`config.mk`:
```
export PLATFORM = ihp-sg13g2
export DESIGN_NAME = divider_16by8
export DESIGN_NICKNAME = d
export VERILOG_FILES = /design/src/rtl/divider_pkg.sv /design/src/rtl/div_step.sv /design/src/rtl/divider_16by8.sv
export SDC_FILE = /design/constraint.sdc
export NUM_CORES = 1
export LEC_CHECK = 0
export BUFFER_PORTS_ARGS = -buffer_cell sg13g2_buf_2
export CORE_ASPECT_RATIO = 0.75
export CORE_MARGIN = 20
export CORE_UTILIZATION = 40
export CTS_CLUSTER_SIZE = 8
export DETAILED_ROUTE_END_ITERATION = 6
export PLACE_DENSITY_LB_ADDON = 0.3
export SYNTH_ARGS = -nofsm -noshare
export SYNTH_HDL_FRONTEND = slang
export SYNTH_HIERARCHICAL = 1
export SYNTH_SLANG_ARGS = --single-unit
```
`constraint.sdc`:
```
create_clock -name clk -period 3.95 [get_ports clk]
set_clock_uncertainty 0.2 [all_clocks]
set_input_delay 0.395 -clock clk [delete_from_list [all_inputs] [get_ports clk]]
set_output_delay 0.395 -clock clk [all_outputs]
set_load 0.02 [all_outputs]
```
`src/rtl/divider_pkg.sv`:
```
// Shared definitions for the restoring divider: default operand width and FSM encoding.
package divider_pkg;

  localparam int unsigned DefaultN = 8;

  typedef enum logic [1:0] {
    StIdle = 2'd0,
    StRun  = 2'd1,
    StDone = 2'd2
  } state_e;

endpackage

```
`src/rtl/div_step.sv`:
```
// One restoring-division iteration: shift in one dividend bit, subtract the divisor if it fits.
module div_step #(
  parameter int unsigned N = 8
) (
  input  logic [N-1:0] rem,
  input  logic         in_bit,
  input  logic [N-1:0] divisor,
  output logic [N-1:0] rem_next,
  output logic         qbit
);

  logic [N:0] t;

  always_comb begin
    t    = {rem, in_bit};
    qbit = (t >= {1'b0, divisor});
    // The difference is below divisor, so the low N bits carry the whole result.
    rem_next = qbit ? (t[N-1:0] - divisor) : t[N-1:0];
  end

endmodule

```
`src/rtl/divider_16by8.sv`:
```
// Sequential 2N-by-N unsigned restoring divider with valid/ready handshakes on both sides.
module divider_16by8
  import divider_pkg::*;
#(
  parameter int unsigned N = DefaultN
) (
  input  logic           clk,
  input  logic           rst,
  input  logic           in_valid,
  output logic           in_ready,
  input  logic [2*N-1:0] dividend,
  input  logic [N-1:0]   divisor,
  output logic           out_valid,
  input  logic           out_ready,
  output logic [N-1:0]   quotient,
  output logic [N-1:0]   remainder,
  output logic           dbz,
  output logic           ovf
);

  localparam int unsigned CntW = $clog2(N + 1);

  state_e          state_q, state_d;
  logic [N-1:0]    rem_q, rem_d;
  logic [N-1:0]    shift_q, shift_d;
  logic [N-1:0]    dvsr_q, dvsr_d;
  logic [CntW-1:0] cnt_q, cnt_d;
  logic [N-1:0]    quo_q, quo_d;
  logic [N-1:0]    rmd_q, rmd_d;
  logic            dbz_q, dbz_d;
  logic            ovf_q, ovf_d;

  logic [N-1:0]    step_rem;
  logic            step_qbit;

  div_step #(
    .N(N)
  ) u_step (
    .rem      (rem_q),
    .in_bit   (shift_q[N-1]),
    .divisor  (dvsr_q),
    .rem_next (step_rem),
    .qbit     (step_qbit)
  );

  always_comb begin
    state_d = state_q;
    rem_d   = rem_q;
    shift_d = shift_q;
    dvsr_d  = dvsr_q;
    cnt_d   = cnt_q;
    quo_d   = quo_q;
    rmd_d   = rmd_q;
    dbz_d   = dbz_q;
    ovf_d   = ovf_q;

    unique case (state_q)
      StIdle: begin
        if (in_valid) begin
          dvsr_d = divisor;
          if (divisor == '0) begin
            state_d = StDone;
            dbz_d   = 1'b1;
            ovf_d   = 1'b0;
            quo_d   = '1;
            rmd_d   = dividend[N-1:0];
          end else if (dividend[2*N-1:N] >= divisor) begin
            // Quotient would need more than N bits.
            state_d = StDone;
            dbz_d   = 1'b0;
            ovf_d   = 1'b1;
            quo_d   = '1;
            rmd_d   = '1;
          end else begin
            state_d = StRun;
            rem_d   = dividend[2*N-1:N];
            shift_d = dividend[N-1:0];
            cnt_d   = '0;
          end
        end
      end
      StRun: begin
        rem_d   = step_rem;
        shift_d = {shift_q[N-2:0], step_qbit};
        cnt_d   = cnt_q + 1'b1;
        if (cnt_q == CntW'(N - 1)) begin
          state_d = StDone;
          quo_d   = {shift_q[N-2:0], step_qbit};
          rmd_d   = step_rem;
          dbz_d   = 1'b0;
          ovf_d   = 1'b0;
        end
      end
      StDone: begin
        if (out_ready) state_d = StIdle;
      end
      default: state_d = StIdle;
    endcase
  end

  always_ff @(posedge clk or posedge rst) begin
    if (rst) begin
      state_q <= StIdle;
      rem_q   <= '0;
      shift_q <= '0;
      dvsr_q  <= '0;
      cnt_q   <= '0;
      quo_q   <= '0;
      rmd_q   <= '0;
      dbz_q   <= 1'b0;
      ovf_q   <= 1'b0;
    end else begin
      state_q <= state_d;
      rem_q   <= rem_d;
      shift_q <= shift_d;
      dvsr_q  <= dvsr_d;
      cnt_q   <= cnt_d;
      quo_q   <= quo_d;
      rmd_q   <= rmd_d;
      dbz_q   <= dbz_d;
      ovf_q   <= ovf_d;
    end
  end

  assign in_ready  = (state_q == StIdle);
  assign out_valid = (state_q == StDone);
  assign quotient  = quo_q;
  assign remainder = rmd_q;
  assign dbz       = dbz_q;
  assign ovf       = ovf_q;

endmodule

```
# Yosys cells after proc, flatten, opt, wreduce, memory -nomap -nowiden
# Index checks and enable logic that the tools add are counted.
dict set report op_classes {
  add_sub_neg 2
  order_cmp 2
  n_eq_ne 9
  muxes 37
  reduce_logical 7
}
# operator count
set op_table {}
lappend op_table {{8-bit 2-to-1 mux} 14}
lappend op_table {{8-bit one-hot mux with 2 select lines} 4}
lappend op_table {{4-bit 2-to-1 mux} 3}
lappend op_table {{2-bit 2-to-1 mux} 5}
lappend op_table {{9-bit by 8-bit >= comparator with 1-bit output} 1}
lappend op_table {{8-bit >= comparator} 1}
lappend op_table {{8-bit logical NOT} 1}
lappend op_table {{2-bit inequality test (second input constant)} 4}
lappend op_table {{4-bit one-hot mux with 2 select lines} 1}
lappend op_table {{4-bit AND reduction} 2}
lappend op_table {{8-bit subtractor} 1}
lappend op_table {{1-bit 2-to-1 mux} 7}
lappend op_table {{2-bit one-hot mux with 3 select lines} 1}
lappend op_table {{4-bit by 1-bit adder with 4-bit output (second input constant)} 1}
lappend op_table {{4-bit by 3-bit == test with 1-bit output (second input constant)} 1}
lappend op_table {{1-bit one-hot mux with 2 select lines} 2}
lappend op_table {{3-bit by 1-bit inequality test with 1-bit output (second input constant)} 1}
lappend op_table {{3-bit AND reduction} 1}
lappend op_table {{2-bit by 1-bit == test with 1-bit output (second input constant)} 1}
lappend op_table {{2-bit == test (second input constant)} 1}
lappend op_table {{2-bit logical NOT} 1}
lappend op_table {{2-bit by 1-bit inequality test with 1-bit output (second input constant)} 1}
lappend op_table {{2-bit AND reduction} 1}
lappend op_table {{2-bit nonzero test} 1}
dict set report word_totals {
  ff_bits 48
  inputBits 28
  wordCells 66
}

# Logic depth before layout (Yosys ltp)
# Gate-level depths: netlist of the first run.
dict set report logic_depth {
  depth_word 5
  mapped_depth 11
}

# By module
# Netlist of the first run, hierarchy kept.
# module instances cells_per_inst area_each_um2 seq_area_each_um2
set modules_own_cells {}
lappend modules_own_cells {divider_16by8 1 265 4476.8 2351.5}
lappend modules_own_cells {div_step 1 77 789.2 0.0}

# Least setup slack after synthesis of the first run
# No wires, ideal clock.
dict set report synth_path {
  path_type {register to register}
  start {reg rem_q[1]}
  end {reg rmd_q[5], in the netlist remainder[5]}
  arrival_time_ns 1.387
  setup_slack_ns 2.241
  path_stages_with_launch 11
  path_cell_list {dfrbpq_1 -> inv_1 -> a221oi_1 -> or4_2 -> a21oi_1 -> nor4_2 -> nand3_1 -> xnor2_1 -> inv_1 -> a22oi_1 -> mux2_1}
}
dict set report synth_between {
  elab_chain_len 4
  word_cells_on_any_way 5
  classes_between {add/sub: 1; order compare: 1; mux: 3}
}
# element line
set synth_lines {}
lappend synth_lines {{start, declared} divider_16by8.sv:24} ;# logic [N-1:0] rem_q, rem_d;
lappend synth_lines {{start signal, assigned} divider_16by8.sv:114} ;# rem_q <= rem_d;
lappend synth_lines {{9-bit by 8-bit >= comparator with 1-bit output} div_step.sv:16} ;# qbit = (t >= {1'b0, divisor});
lappend synth_lines {{via step_qbit} divider_16by8.sv:34} ;# logic step_qbit;
lappend synth_lines {{8-bit 2-to-1 mux} div_step.sv:18} ;# rem_next = qbit ? (t[N-1:0] - divisor) : t[N-1:0];
lappend synth_lines {{via step_rem[5]} divider_16by8.sv:33} ;# logic [N-1:0] step_rem;
lappend synth_lines {{8-bit 2-to-1 mux} divider_16by8.sv:86} ;# if (cnt_q == CntW'(N - 1)) begin
lappend synth_lines {{8-bit one-hot mux with 2 select lines} divider_16by8.sv:57} ;# unique case (state_q)
lappend synth_lines {{end signal, assigned} divider_16by8.sv:119} ;# rmd_q <= rmd_d;
lappend synth_lines {{end, declared} divider_16by8.sv:29} ;# logic [N-1:0] rmd_q, rmd_d;
# The timed path passes the listed nets, and every way through them passes these cells. The select of a mux whose other input is x is not followed.
# A chain may end at the register's enable or synchronous reset.

# Final worst setup path of the first run
dict set report layout_path {
  start {reg shift_q[7]}
  end {reg rmd_q[3], in the netlist remainder[3]}
}
dict set report layout_between {
  elab_chain_len 4
  word_cells_on_any_way 5
  classes_between {add/sub: 1; order compare: 1; mux: 3}
}
# element line
set layout_lines {}
lappend layout_lines {{start, declared} divider_16by8.sv:25} ;# logic [N-1:0] shift_q, shift_d;
lappend layout_lines {{start signal, assigned} divider_16by8.sv:115} ;# shift_q <= shift_d;
lappend layout_lines {{9-bit by 8-bit >= comparator with 1-bit output} div_step.sv:16}
lappend layout_lines {{via step_qbit} divider_16by8.sv:34}
lappend layout_lines {{8-bit 2-to-1 mux} div_step.sv:18}
lappend layout_lines {{via step_rem[3]} divider_16by8.sv:33}
lappend layout_lines {{8-bit 2-to-1 mux} divider_16by8.sv:86}
lappend layout_lines {{8-bit one-hot mux with 2 select lines} divider_16by8.sv:57}
# The timed path passes the listed nets, and every way through them passes these cells. The select of a mux whose other input is x is not followed.

==> results of run 1 <==
## cells in the mapped netlist, types with 3 or more instances
cell type / count
inv_1: 53
dfrbpq_1: 48
a22oi_1: 30
o21ai_1: 30
nand2_1: 25
mux2_1: 18
nand3_1: 18
nor2b_1: 16
nand2b_1: 14
a221oi_1: 12
xnor2_1: 11
nor3_1: 9
buf_1: 8
nor2_1: 7
a21oi_1: 5
nand4_1: 5
a21o_1: 4
and2_1: 3
nor4_1: 3
## layer usage
| metal | global-route usage | up-vias | routed length (um) |
|---|---|---|---|
| Metal5 | 0 | - | 32 |
| Metal4 | 0.001121 | 3 | 549 |
| Metal3 | 0.1219 | 92 | 5632 |
| Metal1 | - | 1362 | - |
| Metal2 | 0.1448 | 1235 | 5336 |
## power breakdown
| group | internal [mW] | switching, mW |
|---|---|---|
| sequential | 0.923 | 0.124 |
| clock | 0.0839 | 0.108 |
| combinational | 0.430 | 0.565 |
| total | 1.44 | 0.797 |
## layout make-up
class	count	area, um^2
sequential	48	2351
multi-input combinational	227	2453
fill	746	6650
inverter	53	288.5
clock buffer	9	130.6
timing repair buffer	71	600.6
## placed cells by master (no fill, tap or decap), drive strengths merged
cell type	instances
mux2	18
and4	2
a21o	4
a221oi	12
nand4	5
or4	1
or3	2
dfrbpq	48
xnor2	11
inv	53
nor3	9
nor4	4
nand2	25
buf	80
o21ai	30
a22oi	30
nor2b	18
nand3b	2
and2	3
a21oi	7
and3	2
nand3	18
nand2b	14
xor2	1
nor2	9
## flip-flops by register name (all words and copies together), names as in the netlist
name / cells
cnt_q: 4
dbz: 1
dvsr_q: 8
ovf: 1
quotient: 8
rem_q: 8
remainder: 8
shift_q: 8
state_q: 2
## kinds of logic after synthesis
family	after synthesis
AND/OR/NAND/NOR	114
AO/OA/AOI/OAI	83
buffers and inverters	67
flip-flops	48
multiplexers	18
XOR/XNOR	12
## path summary, 6_finish.rpt
path / start / endpoint / slack, ns
min in group asynchronous: rst / ovf / 0.34
min reg2reg: quotient[5] / quotient[5] / 0.09
min: quotient[5] / quotient[5] / 0.09
max in group asynchronous: rst / shift_q[7] / 2.61
max: shift_q[7] / remainder[3] / 1.94
max reg2reg: shift_q[7] / remainder[3] / 1.94
## per-stage QoR
step / total power [mW] / setup slack [ns] / util
3_5_place_dp: 2.037 / 1.768 / 0.4564
2_1_floorplan: 1.778 / 2.241 / -
3_3_place_gp: 2.026 / 1.790 / 0.4564
5_1_grt: 2.374 / 1.767 / 0.4669
6_report: 2.235 / 1.938 / 0.4669
4_1_cts: 2.236 / 1.925 / 0.4669
## worst register-to-register path: cells and delay by family (launching register included)
family	cells	stage delay [ns]
xor gates and xnor gates	1	0.14
muxes	1	0.13
AOI/OAI and AO/OA	4	0.55
DFF	1	0.23
and+or+nand+nor	3	0.38
buffers and inverters	2	0.26
==> out/summary.txt, run 1 <==
status -> finished clean
maxcap violations -> 0
post-synth top area share -> 0.4465
period utilization -> 0.5094
Required @ worst endpoint -> 3.86 ns
post-synthesis simple-gate area fraction -> 0.2002
TritonRoute pass-1 iters -> 4
Worst-Margin Slew -> 0.4284 ns
dpl cell area -> 5694 um^2
Mapped Cells -> 342
max-fanout violation count -> 0
Clk Latency, worst-skew pair -> 0.24 ns
final hold violations -> 0
clock sink count -> 48
Post-layout nets -> 438
critical path class -> reg -> reg
slowest cell on the critical path -> dfrbpq_1
sequential area share after synthesis -> 0.4465
GRT Resource Usage Total -> 0.06652
total grt overflow -> 0
# Taps -> 0
Routed Antenna Nets -> 0
multiplexer share of the synthesized area -> 0.06202
Unique masters post-synth -> 33
post-CTS setup buffer count -> 0
H-tree levels -> 3
crit end category -> flip-flop
Finished Layout Cells -> 408
DR vias -> 2692
Die W -> 172.5 um
worst-case reg-to-reg path depth -> 11
dpl hpwl -> 9.111 mm
IO buf count -> 47
die area -> 24040 um^2
hold path cells -> 2
fin crit period -> 2.012 ns
wire per inst -> 28.31 um
largest net degree at the start of global routing -> 9
max-slew violations -> 0
final setup fails -> 0
Placer Congestion -> 0.5042
Yosys warnings -> 4
cts bufs inserted -> 9
crit start category -> flip-flop
Synth Area per Inst -> 15.40 um^2
RSZ-0062 raised after global routing -> no
FMAX -> 0.4970 GHz
Yosys reg bits -> 48
Max VDD drop -> 3.947 mV
min-delay worst type -> reg -> reg
critical-path cell list -> nand2b_1 -> o21ai_1 -> a22oi_1 -> a21oi_1 -> nor4_2 -> buf_1 -> nand2_1 -> xnor2_1 -> inv_1 -> a22oi_1 -> mux2_1
num ports -> 48
post-synth top area cell -> dfrbpq_1
Residual DRC -> 0
Critical Path Fanout Max -> 8
synth top area cells -> dfrbpq_1 (45%), mux2_1 (6.2%), a22oi_1 (6.2%)
Post-Syn Area -> 5267 um^2
hold slack -> 0.08757 ns
vias per inst -> 6.598
pwr/cell area -> 383.8 nW/um^2
CP Buf/Inv Count -> 2
Final Cell Area -> 5824 um^2
Total Wirelength -> 11.55 mm
Root Driver -> buf_4
share of layout cells above drive strength 1 -> 0.1569
xor and xnor area share after synthesis -> 0.03308
initial antenna violation count -> 0
Starting Density -> 0.4223
antenna cells -> 0
Placement Rows -> 25
CP max stage delay -> 0.23 ns
CTS tree -> done
DRT iter0 DRCs -> 178
crit path DAT -> 1.92 ns
total leakage power -> 443.2 nW
main combinational cell family by area after synthesis -> simple AND/OR/NAND/NOR gates
number of global-route vias before repair -> 2776
Clock transition at path regs -> 0.04 ns
Layout area overhead -> 10.58%
Crit path depth -> 11
first-pass GRT wire length -> 18.01 mm
dominant synthesized flop cell -> dfrbpq_1
CP most frequent cell -> a22oi_1
Largest delay share family, worst path -> compound AO/OA/AOI/OAI gates
Synthesized Nets -> 370
Core Area -> 12470 um^2
Compound-Gate Fraction of Synth Area -> 0.1703
CTS Buffer Depth -> 2
placed insts -> 399
hold buffers post-CTS -> 0
Die Span Y -> 139.4 um
Fin Setup TNS -> 0 ns
slew margin rel. -> 0.8292
# resized after CTS -> 0
Power figures use the tool's default switching activity.
==> run 2, diff against run 1 <==
==> constraint.sdc (replaced) <==
create_clock -name clk -period 1.9 [get_ports clk]
set_clock_uncertainty 0.2 [all_clocks]
set_input_delay 0.19 -clock clk [delete_from_list [all_inputs] [get_ports clk]]
set_output_delay 0.19 -clock clk [all_outputs]
set_load 0.02 [all_outputs]
==> run 2 against run 1 <==
Compared with the run above:
- global-route usage increased by 0.083 points
- setup slack got worse by 1.9 ns
- sequential share of layout area fell by 3.5 points
- combinational power increased by 120%
- via count grew 4.1%
- core utilization rose by 4.6 points
- non-clock buffer count rose by 42
- critical path type unchanged
- largest cell class unchanged
==> out/summary.txt, run 2 (synthesis gave the netlist of run 1 again) <==
Clk Latency, worst-skew pair -> 0.24 ns (about the same)
crit path DAT -> 1.77 ns (was 1.92 ns)
critical-path cell list -> nor2b_2 -> a221oi_1 -> or4_2 -> a21oi_1 -> or3_1 -> nand3_1 -> xnor2_1 -> inv_1 -> a22oi_1 -> mux2_1 (was nand2b_1 -> o21ai_1 -> a22oi_1 -> a21oi_1 -> nor4_2 -> buf_1 -> nand2_1 -> xnor2_1 -> inv_1 -> a22oi_1 -> mux2_1)
setup slack at placement -> 0.05063 ns (was 1.768 ns)
Metal2 WL -> 5.974 mm (was 5.336 mm)
max-fanout violation count -> 0 (unchanged)
Worst Setup SP -> dvsr_q[0] (was shift_q[7])
pwr/cell area -> 744.8 nW/um^2 (was 383.8 nW/um^2)
DRT iter0 DRCs -> 157 (was 178)
Gate power share -> 0.462 (was 0.445)
Routed Antenna Nets -> 0 (unchanged)
maxcap violations -> 0 (unchanged)
fin crit period -> 1.843 ns (was 2.012 ns)
Clock transition at path regs -> 0.05 ns (was 0.04 ns)
Metal3 GRT Util -> 0.1189 (was 0.1219)
crit end category -> flip-flop (unchanged)
Largest delay share family, worst path -> simple AND/OR/NAND/NOR gates (was compound AO/OA/AOI/OAI gates)
dpl hpwl -> 9.206 mm (was 9.111 mm)
Switching Share -> 0.3486 (was 0.3568)
Starting Density -> 0.4223 (unchanged)
GRT Resource Usage Total -> 0.06735 (was 0.06652)
antenna cells -> 0 (unchanged)
Layout area overhead -> 21.50% (was 10.58%)
Metal4 Usage GRT -> 0 (was 0.001121)
grt peak-use layer -> Metal2 (unchanged)
min-delay worst type -> in -> reg (was reg -> reg)
# Taps -> 0 (unchanged)
Placer Congestion -> 0.5107 (was 0.5042)
die area -> 24040 um^2 (unchanged)
CP max stage delay -> 0.29 ns (was 0.23 ns)
total grt overflow -> 0 (unchanged)
status -> finished clean (unchanged)
Placement Rows -> 25 (unchanged)
H-tree levels -> 3 (unchanged)
Psw -> 1.662 mW (was 0.7975 mW)
slew margin rel. -> 0.8630 (was 0.8292)
TritonRoute pass-1 iters -> 4 (unchanged)
total leakage power -> 417.0 nW (was 443.2 nW)
most frequent cells in the layout -> inv_1 (53), buf_2 (50), dfrbpq_1 (43), buf_1 (38) (was inv_1 (53), dfrbpq_1 (48), buf_2 (47), o21ai_1 (30), a22oi_1 (30))
hold path cells -> 4 (was 2)
DR vias -> 2802 (was 2692)
critical path class -> reg -> reg (unchanged)
hold_sp -> dividend[15] (was quotient[5])
Root Driver -> buf_4 (unchanged)
CTS Buffer Depth -> 2 (unchanged)
number of global-route vias before repair -> 2892 (was 2776)
Metal3 WL -> 5.658 mm (was 5.632 mm)
hold slack -> 0.04428 ns (was 0.08757 ns)
vias per inst -> 6.227 (was 6.598)
Residual DRC -> 0 (unchanged)
Hold Path Sink -> rem_q[7] (was quotient[5])
# fillers -> 725 (was 746)
crit start category -> flip-flop (unchanged)
share of layout cells above drive strength 1 -> 0.1778 (was 0.1569)
final hold violations -> 0 (unchanged)
clock power share -> 0.083 (was 0.086)
Finished Layout Cells -> 450 (was 408)
IO buf count -> 47 (unchanged)
Worst-Margin Slew -> 0.3435 ns (was 0.4284 ns)
RSZ-0062 raised after global routing -> yes (was no)
GRT Metal2 Usage -> 0.1534 (was 0.1448)
Die Span Y -> 139.4 um (unchanged)
num ports -> 48 (unchanged)
RR Endpoint -> remainder[5] (was remainder[3])
most common cell after layout, fill and taps aside -> inv_1 (unchanged)
Required @ worst endpoint -> 1.83 ns (was 3.86 ns)
worst-case reg-to-reg path depth -> 10 (was 11)
slowest cell on the critical path -> or4_2 (was dfrbpq_1)
setup ws final -> 0.05746 ns (was 1.938 ns)
Core Area -> 12470 um^2 (unchanged)
Total Wirelength -> 11.86 mm (was 11.55 mm)
Max VDD drop -> 10.76 mV (was 3.947 mV)
largest net degree at the start of global routing -> 9 (unchanged)
r2r setup slk -> 0.06 ns (was 1.94 ns)
Metal4 WL post-DR -> 228 um (was 549 um)
placed insts -> 411 (was 399)
Die W -> 172.5 um (unchanged)
initial antenna violation count -> 0 (unchanged)
max-slew violations -> 0 (unchanged)
Post-layout nets -> 480 (was 438)
clock sink count -> 48 (unchanged)
Flop pwr share -> 0.455 (was 0.469)
R2R Path Start -> dvsr_q[0] (was shift_q[7])
Critical Path Fanout Max -> 4 (was 8)
first-pass GRT wire length -> 18.30 mm (was 18.01 mm)
period utilization -> 0.9698 (was 0.5094)
FMAX -> 0.5427 GHz (was 0.4970 GHz)
Pint -> 3.104 mW (was 1.437 mW)
CTS tree -> done (unchanged)
wire per inst -> 26.36 um (was 28.31 um)
CP Buf/Inv Count -> 1 (was 2)
final setup fails -> 0 (unchanged)
cts bufs inserted -> 9 (unchanged)
-- run 2: cell types whose count changed in the layout (fill, tap and decap cells not counted), moves of 2 or more --
cell           previous run  this run
dfrbpq_2                  0         5
dlygate4sd3_1             0        24
buf_2                    47        50
nand2b_1                 14        12
buf_1                    24        38
nand2_1                  25        21
dfrbpq_1                 48        43
nand2b_2                  0         2
nand2_2                   0         4
-- run 2: how the worst max path moves through the flow --
| stage | endpoint | cells past startpoint |
|---|---|---|
| after floorplan | remainder[5] | 10 |
| after global placement | remainder[6] | 10 |
| after detailed placement | remainder[6] | 10 |
| after CTS | remainder[6] | 10 |
| after global routing | remainder[6] | 11 |
| final | remainder[5] | 10 |
-- run 2: through the flow --
| stage | TNS (ns) | area, um^2 | power [mW] | util |
|---|---|---|---|---|
| floorplan | 0 | 5267 | 3.695 | - |
| detailed placement | 0 | 5784 | 4.230 | 0.4637 |
| finish | 0 | 6399 | 4.767 | 0.5130 |
| CTS | 0 | 6291 | 4.654 | 0.5043 |
| global route | -0.2253 | 6399 | 5.062 | 0.5130 |
| global placement | 0 | 5784 | 4.195 | 0.4637 |
-- run 2: what timing repair did --
item	4_1_cts	5_1_grt
resized for setup	0	14
setup buffers	0	6
hold buffers	23	1
endpoints found under the hold margin	23	1
endpoints found under the setup margin	0	21
-- run 2: power groups by stage --
stage / clock, mW / sequential [mW] / combinational (mW)
2_1_floorplan: 0 / 2.16 / 1.53
3_3_place_gp: 0 / 2.17 / 2.03
3_5_place_dp: 0 / 2.18 / 2.05
4_1_cts: 0.401 / 2.16 / 2.09
5_1_grt: 0.430 / 2.21 / 2.42
6_report: 0.394 / 2.17 / 2.20
-- run 2: final cells by class --
| class | instances | area, um^2 | area share |
|---|---|---|---|
| Sequential cell | 48 | 2361 | 0.3689 |
| Clock buffer | 9 | 130.6 | 0.02041 |
| Timing Repair Buffer | 113 | 1136 | 0.1775 |
| Multi-Input combinational cell | 227 | 2484 | 0.3881 |
| Inverter | 53 | 288.5 | 0.04508 |
-- run 2: worst register-to-register path, stage by stage (launching register included) --
cell	delay, ns
dfrbpq_2	0.22
nor2b_2	0.15
a221oi_1	0.10
or4_2	0.29
a21oi_1	0.12
or3_1	0.10
nand3_1	0.11
xnor2_1	0.16
inv_1	0.06
a22oi_1	0.10
mux2_1	0.12
-- run 2: per-layer routing --
metal	part of all wire	vias to the layer above
Metal5	0	-
Metal4	0.019	0
Metal3	0.48	53
Metal2	0.50	1303
Metal1	-	1446
==> run 3, diff against run 2 <==
--- a/config.mk
+++ b/config.mk
@@ -8,7 +8,7 @@
 export BUFFER_PORTS_ARGS = -buffer_cell sg13g2_buf_2
 export CORE_ASPECT_RATIO = 0.75
 export CORE_MARGIN = 20
-export CORE_UTILIZATION = 40
+export CORE_UTILIZATION = 35
 export CTS_CLUSTER_SIZE = 8
 export DETAILED_ROUTE_END_ITERATION = 6
 export PLACE_DENSITY_LB_ADDON = 0.3
==> run 3 against run 2 <==
Compared with the run above:
- worst hold slack got worse by 0.035 ns
- routed wire length rose by 1.9%
- design area fell by 4.7%
- global-route usage fell by 0.64 points
- fmax fell by 2.7%
- first-iteration DRC count fell by 26%
- register-to-register slack got worse by 0.05 ns
- critical path type unchanged
==> out/summary.txt, run 3 (synthesis gave the netlist of run 1 again) <==
wire per inst -> 28.23 um (was 26.36 um)
hold path cells -> 3 (was 4)
Starting Density -> 0.3657 (was 0.4223)
total power -> 4.995 mW (was 4.767 mW)
CP max stage delay -> 0.23 ns (was 0.29 ns)
DR vias -> 2727 (was 2802)
RR Endpoint -> rem_q[6] (was remainder[5])
Clock transition at path regs -> 0.03 ns (was 0.05 ns)
maxcap violations -> 0 (unchanged)
Total Wirelength -> 12.08 mm (was 11.86 mm)
RSZ-0062 raised after global routing -> yes (unchanged)
CP Buf/Inv Count -> 2 (was 1)
Metal4 WL post-DR -> 248 um (was 228 um)
Die Span Y -> 146.2 um (was 139.4 um)
clock sink count -> 48 (unchanged)
Flop pwr share -> 0.435 (was 0.455)
Clk Latency, worst-skew pair -> 0.18 ns (was 0.24 ns)
initial antenna violation count -> 0 (unchanged)
first-pass GRT wire length -> 18.56 mm (was 18.30 mm)
clock power share -> 0.122 (was 0.083)
share of layout cells above drive strength 1 -> 0.1752 (was 0.1778)
final hold violations -> 0 (unchanged)
min-delay worst type -> in -> reg (unchanged)
r2r setup slk -> 0.007 ns (was 0.06 ns)
most frequent cells in the layout -> inv_1 (53), buf_2 (49), dfrbpq_1 (45), buf_1 (38) (was inv_1 (53), buf_2 (50), dfrbpq_1 (43), buf_1 (38))
status -> finished clean (unchanged)
IO buf count -> 47 (unchanged)
Worst-Margin Slew -> 0.3592 ns (was 0.3435 ns)
dpl hpwl -> 9.666 mm (was 9.206 mm)
max-fanout violation count -> 0 (unchanged)
worst-case reg-to-reg path depth -> 11 (was 10)
slew margin rel. -> 0.8568 (was 0.8630)
Critical Path End -> rem_q[6] (was remainder[5])
Routed Antenna Nets -> 0 (unchanged)
Seq. cell area -> 2357 um^2 (was 2361 um^2)
most common cell after layout, fill and taps aside -> inv_1 (unchanged)
fin crit period -> 1.893 ns (was 1.843 ns)
CTS tree -> done (unchanged)
Residual DRC -> 0 (unchanged)
crit end category -> flip-flop (unchanged)
Largest delay share family, worst path -> compound AO/OA/AOI/OAI gates (was simple AND/OR/NAND/NOR gates)
number of global-route vias before repair -> 2864 (was 2892)
Root Driver -> buf_8 (was buf_4)
Core Area -> 14400 um^2 (was 12470 um^2)
Required @ worst endpoint -> 1.76 ns (was 1.83 ns)
CTS Buffer Depth -> 2 (unchanged)
Psw -> 1.722 mW (was 1.662 mW)
final setup fails -> 0 (unchanged)
CP most frequent cell -> a22oi_1
critical-path cell list -> nand2b_1 -> a221oi_1 -> a22oi_1 -> a21oi_2 -> nor4_2 -> buf_4 -> o21ai_1 -> xnor2_1 -> buf_1 -> a22oi_1 -> nand3_1 (was nor2b_2 -> a221oi_1 -> or4_2 -> a21oi_1 -> or3_1 -> nand3_1 -> xnor2_1 -> inv_1 -> a22oi_1 -> mux2_1)
dpl cell area -> 5808 um^2 (was 5784 um^2)
largest net degree at the start of global routing -> 9 (unchanged)
Crit path depth -> 11 (was 10)
hold slack -> 0.009665 ns (was 0.04428 ns)
Layout area overhead -> 15.78% (was 21.50%)
FMAX -> 0.5282 GHz (was 0.5427 GHz)
cts bufs inserted -> 9 (unchanged)
crit path DAT -> 1.75 ns (was 1.77 ns)
area taken by multi-input logic gates -> 2462 um^2 (was 2484 um^2)
total leakage power -> 548.9 nW (was 417.0 nW)
vias per inst -> 6.371 (was 6.227)
GRT Resource Usage Total -> 0.06094 (was 0.06735)
# fillers -> 904 (was 725)
Gate power share -> 0.443 (was 0.462)
pwr/cell area -> 819.1 nW/um^2 (was 744.8 nW/um^2)
H-tree levels -> 3 (unchanged)
TritonRoute pass-1 iters -> 4 (unchanged)
DRT iter0 DRCs -> 116 (was 157)
hold buffers post-CTS -> 0 (was 23)
Placement Rows -> 27 (was 25)
crit start category -> flip-flop (unchanged)
Die W -> 181.7 um (was 172.5 um)
slowest cell on the critical path -> a22oi_1 (was or4_2)
R2R Path Start -> shift_q[7] (was dvsr_q[0])
period utilization -> 0.9964 (was 0.9698)
Fin Setup TNS -> 0 ns (unchanged)
# Taps -> 0 (unchanged)
die area -> 26560 um^2 (was 24040 um^2)
total grt overflow -> 0 (unchanged)
Final Cell Area -> 6098 um^2 (was 6399 um^2)
Placer Congestion -> 0.5135 (was 0.5107)
max-slew violations -> 0 (unchanged)
num ports -> 48 (unchanged)
antenna cells -> 0 (unchanged)
critical path class -> reg -> reg (unchanged)
Critical Path Fanout Max -> 7 (was 4)
Max VDD drop -> 21.20 mV (was 10.76 mV)
Metal2 WL -> 6.007 mm (was 5.974 mm)
Pint -> 3.272 mW (was 3.104 mW)
Worst Setup SP -> shift_q[7] (was dvsr_q[0])
Metal3 WL -> 5.825 mm (was 5.658 mm)
final core utilization -> 0.4234 (was 0.5130)
Post-layout nets -> 458 (was 480)
Switching Share -> 0.3448 (was 0.3486)
==> run 3: stage by stage <==
step	cells	setup WS (ns)
after detailed placement	411	0.02016
after global routing	428	-0.09625
after floorplan	342	0.1905
after global placement	411	0.05791
final	428	0.006772
after CTS	420	0.001169
==> run 3: metal layers <==
metal | global-route usage | share of wire
Metal4 | 0 | 0.021
Metal2 | 0.1383 | 0.50
Metal3 | 0.1086 | 0.48
Metal5 | 0 | 0
==> run 3: final cells by class <==
class	count	share of cell area
clock buffer	9	0.03481
timing repair buffer	91	0.1276
sequential	48	0.3865
multi-input combinational	227	0.4037
inverter	53	0.04731
==> run 3: power by group through the flow <==
| stage | Combinational, mW | Sequential [mW] | Clock (mW) |
|---|---|---|---|
| after floorplan | 1.53 | 2.16 | 0 |
| after global placement | 2.06 | 2.18 | 0 |
| after detailed placement | 2.08 | 2.19 | 0 |
| after CTS | 2.09 | 2.18 | 0.618 |
| after global routing | 2.42 | 2.22 | 0.653 |
| final | 2.21 | 2.17 | 0.608 |
==> run 3: repair_timing <==
item / in CTS / in global routing
endpoints found under the setup margin: 0 / 16
setup buffers: 0 / 8
gates resized for setup: 0 / 6
endpoints found under the hold margin: 0 / 0
==> run 3: worst min path at each step <==
stage	from	endpoint	slack [ns]
global placement	quotient[3]	quotient[3]	0.07
floorplan	dvsr_q[0]	dvsr_q[0]	0.08
detailed placement	quotient[7]	quotient[7]	0.08
finish	dividend[4]	shift_q[4]	0.01
global route	out_ready	state_q[1]	0.01
CTS	dividend[11]	rem_q[3]	0.00003
==> run 3: tightest hold or removal path: stages <==
cell	delay (ns)
buf_2	0.06
inv_1	0.04
a221oi_1	0.06
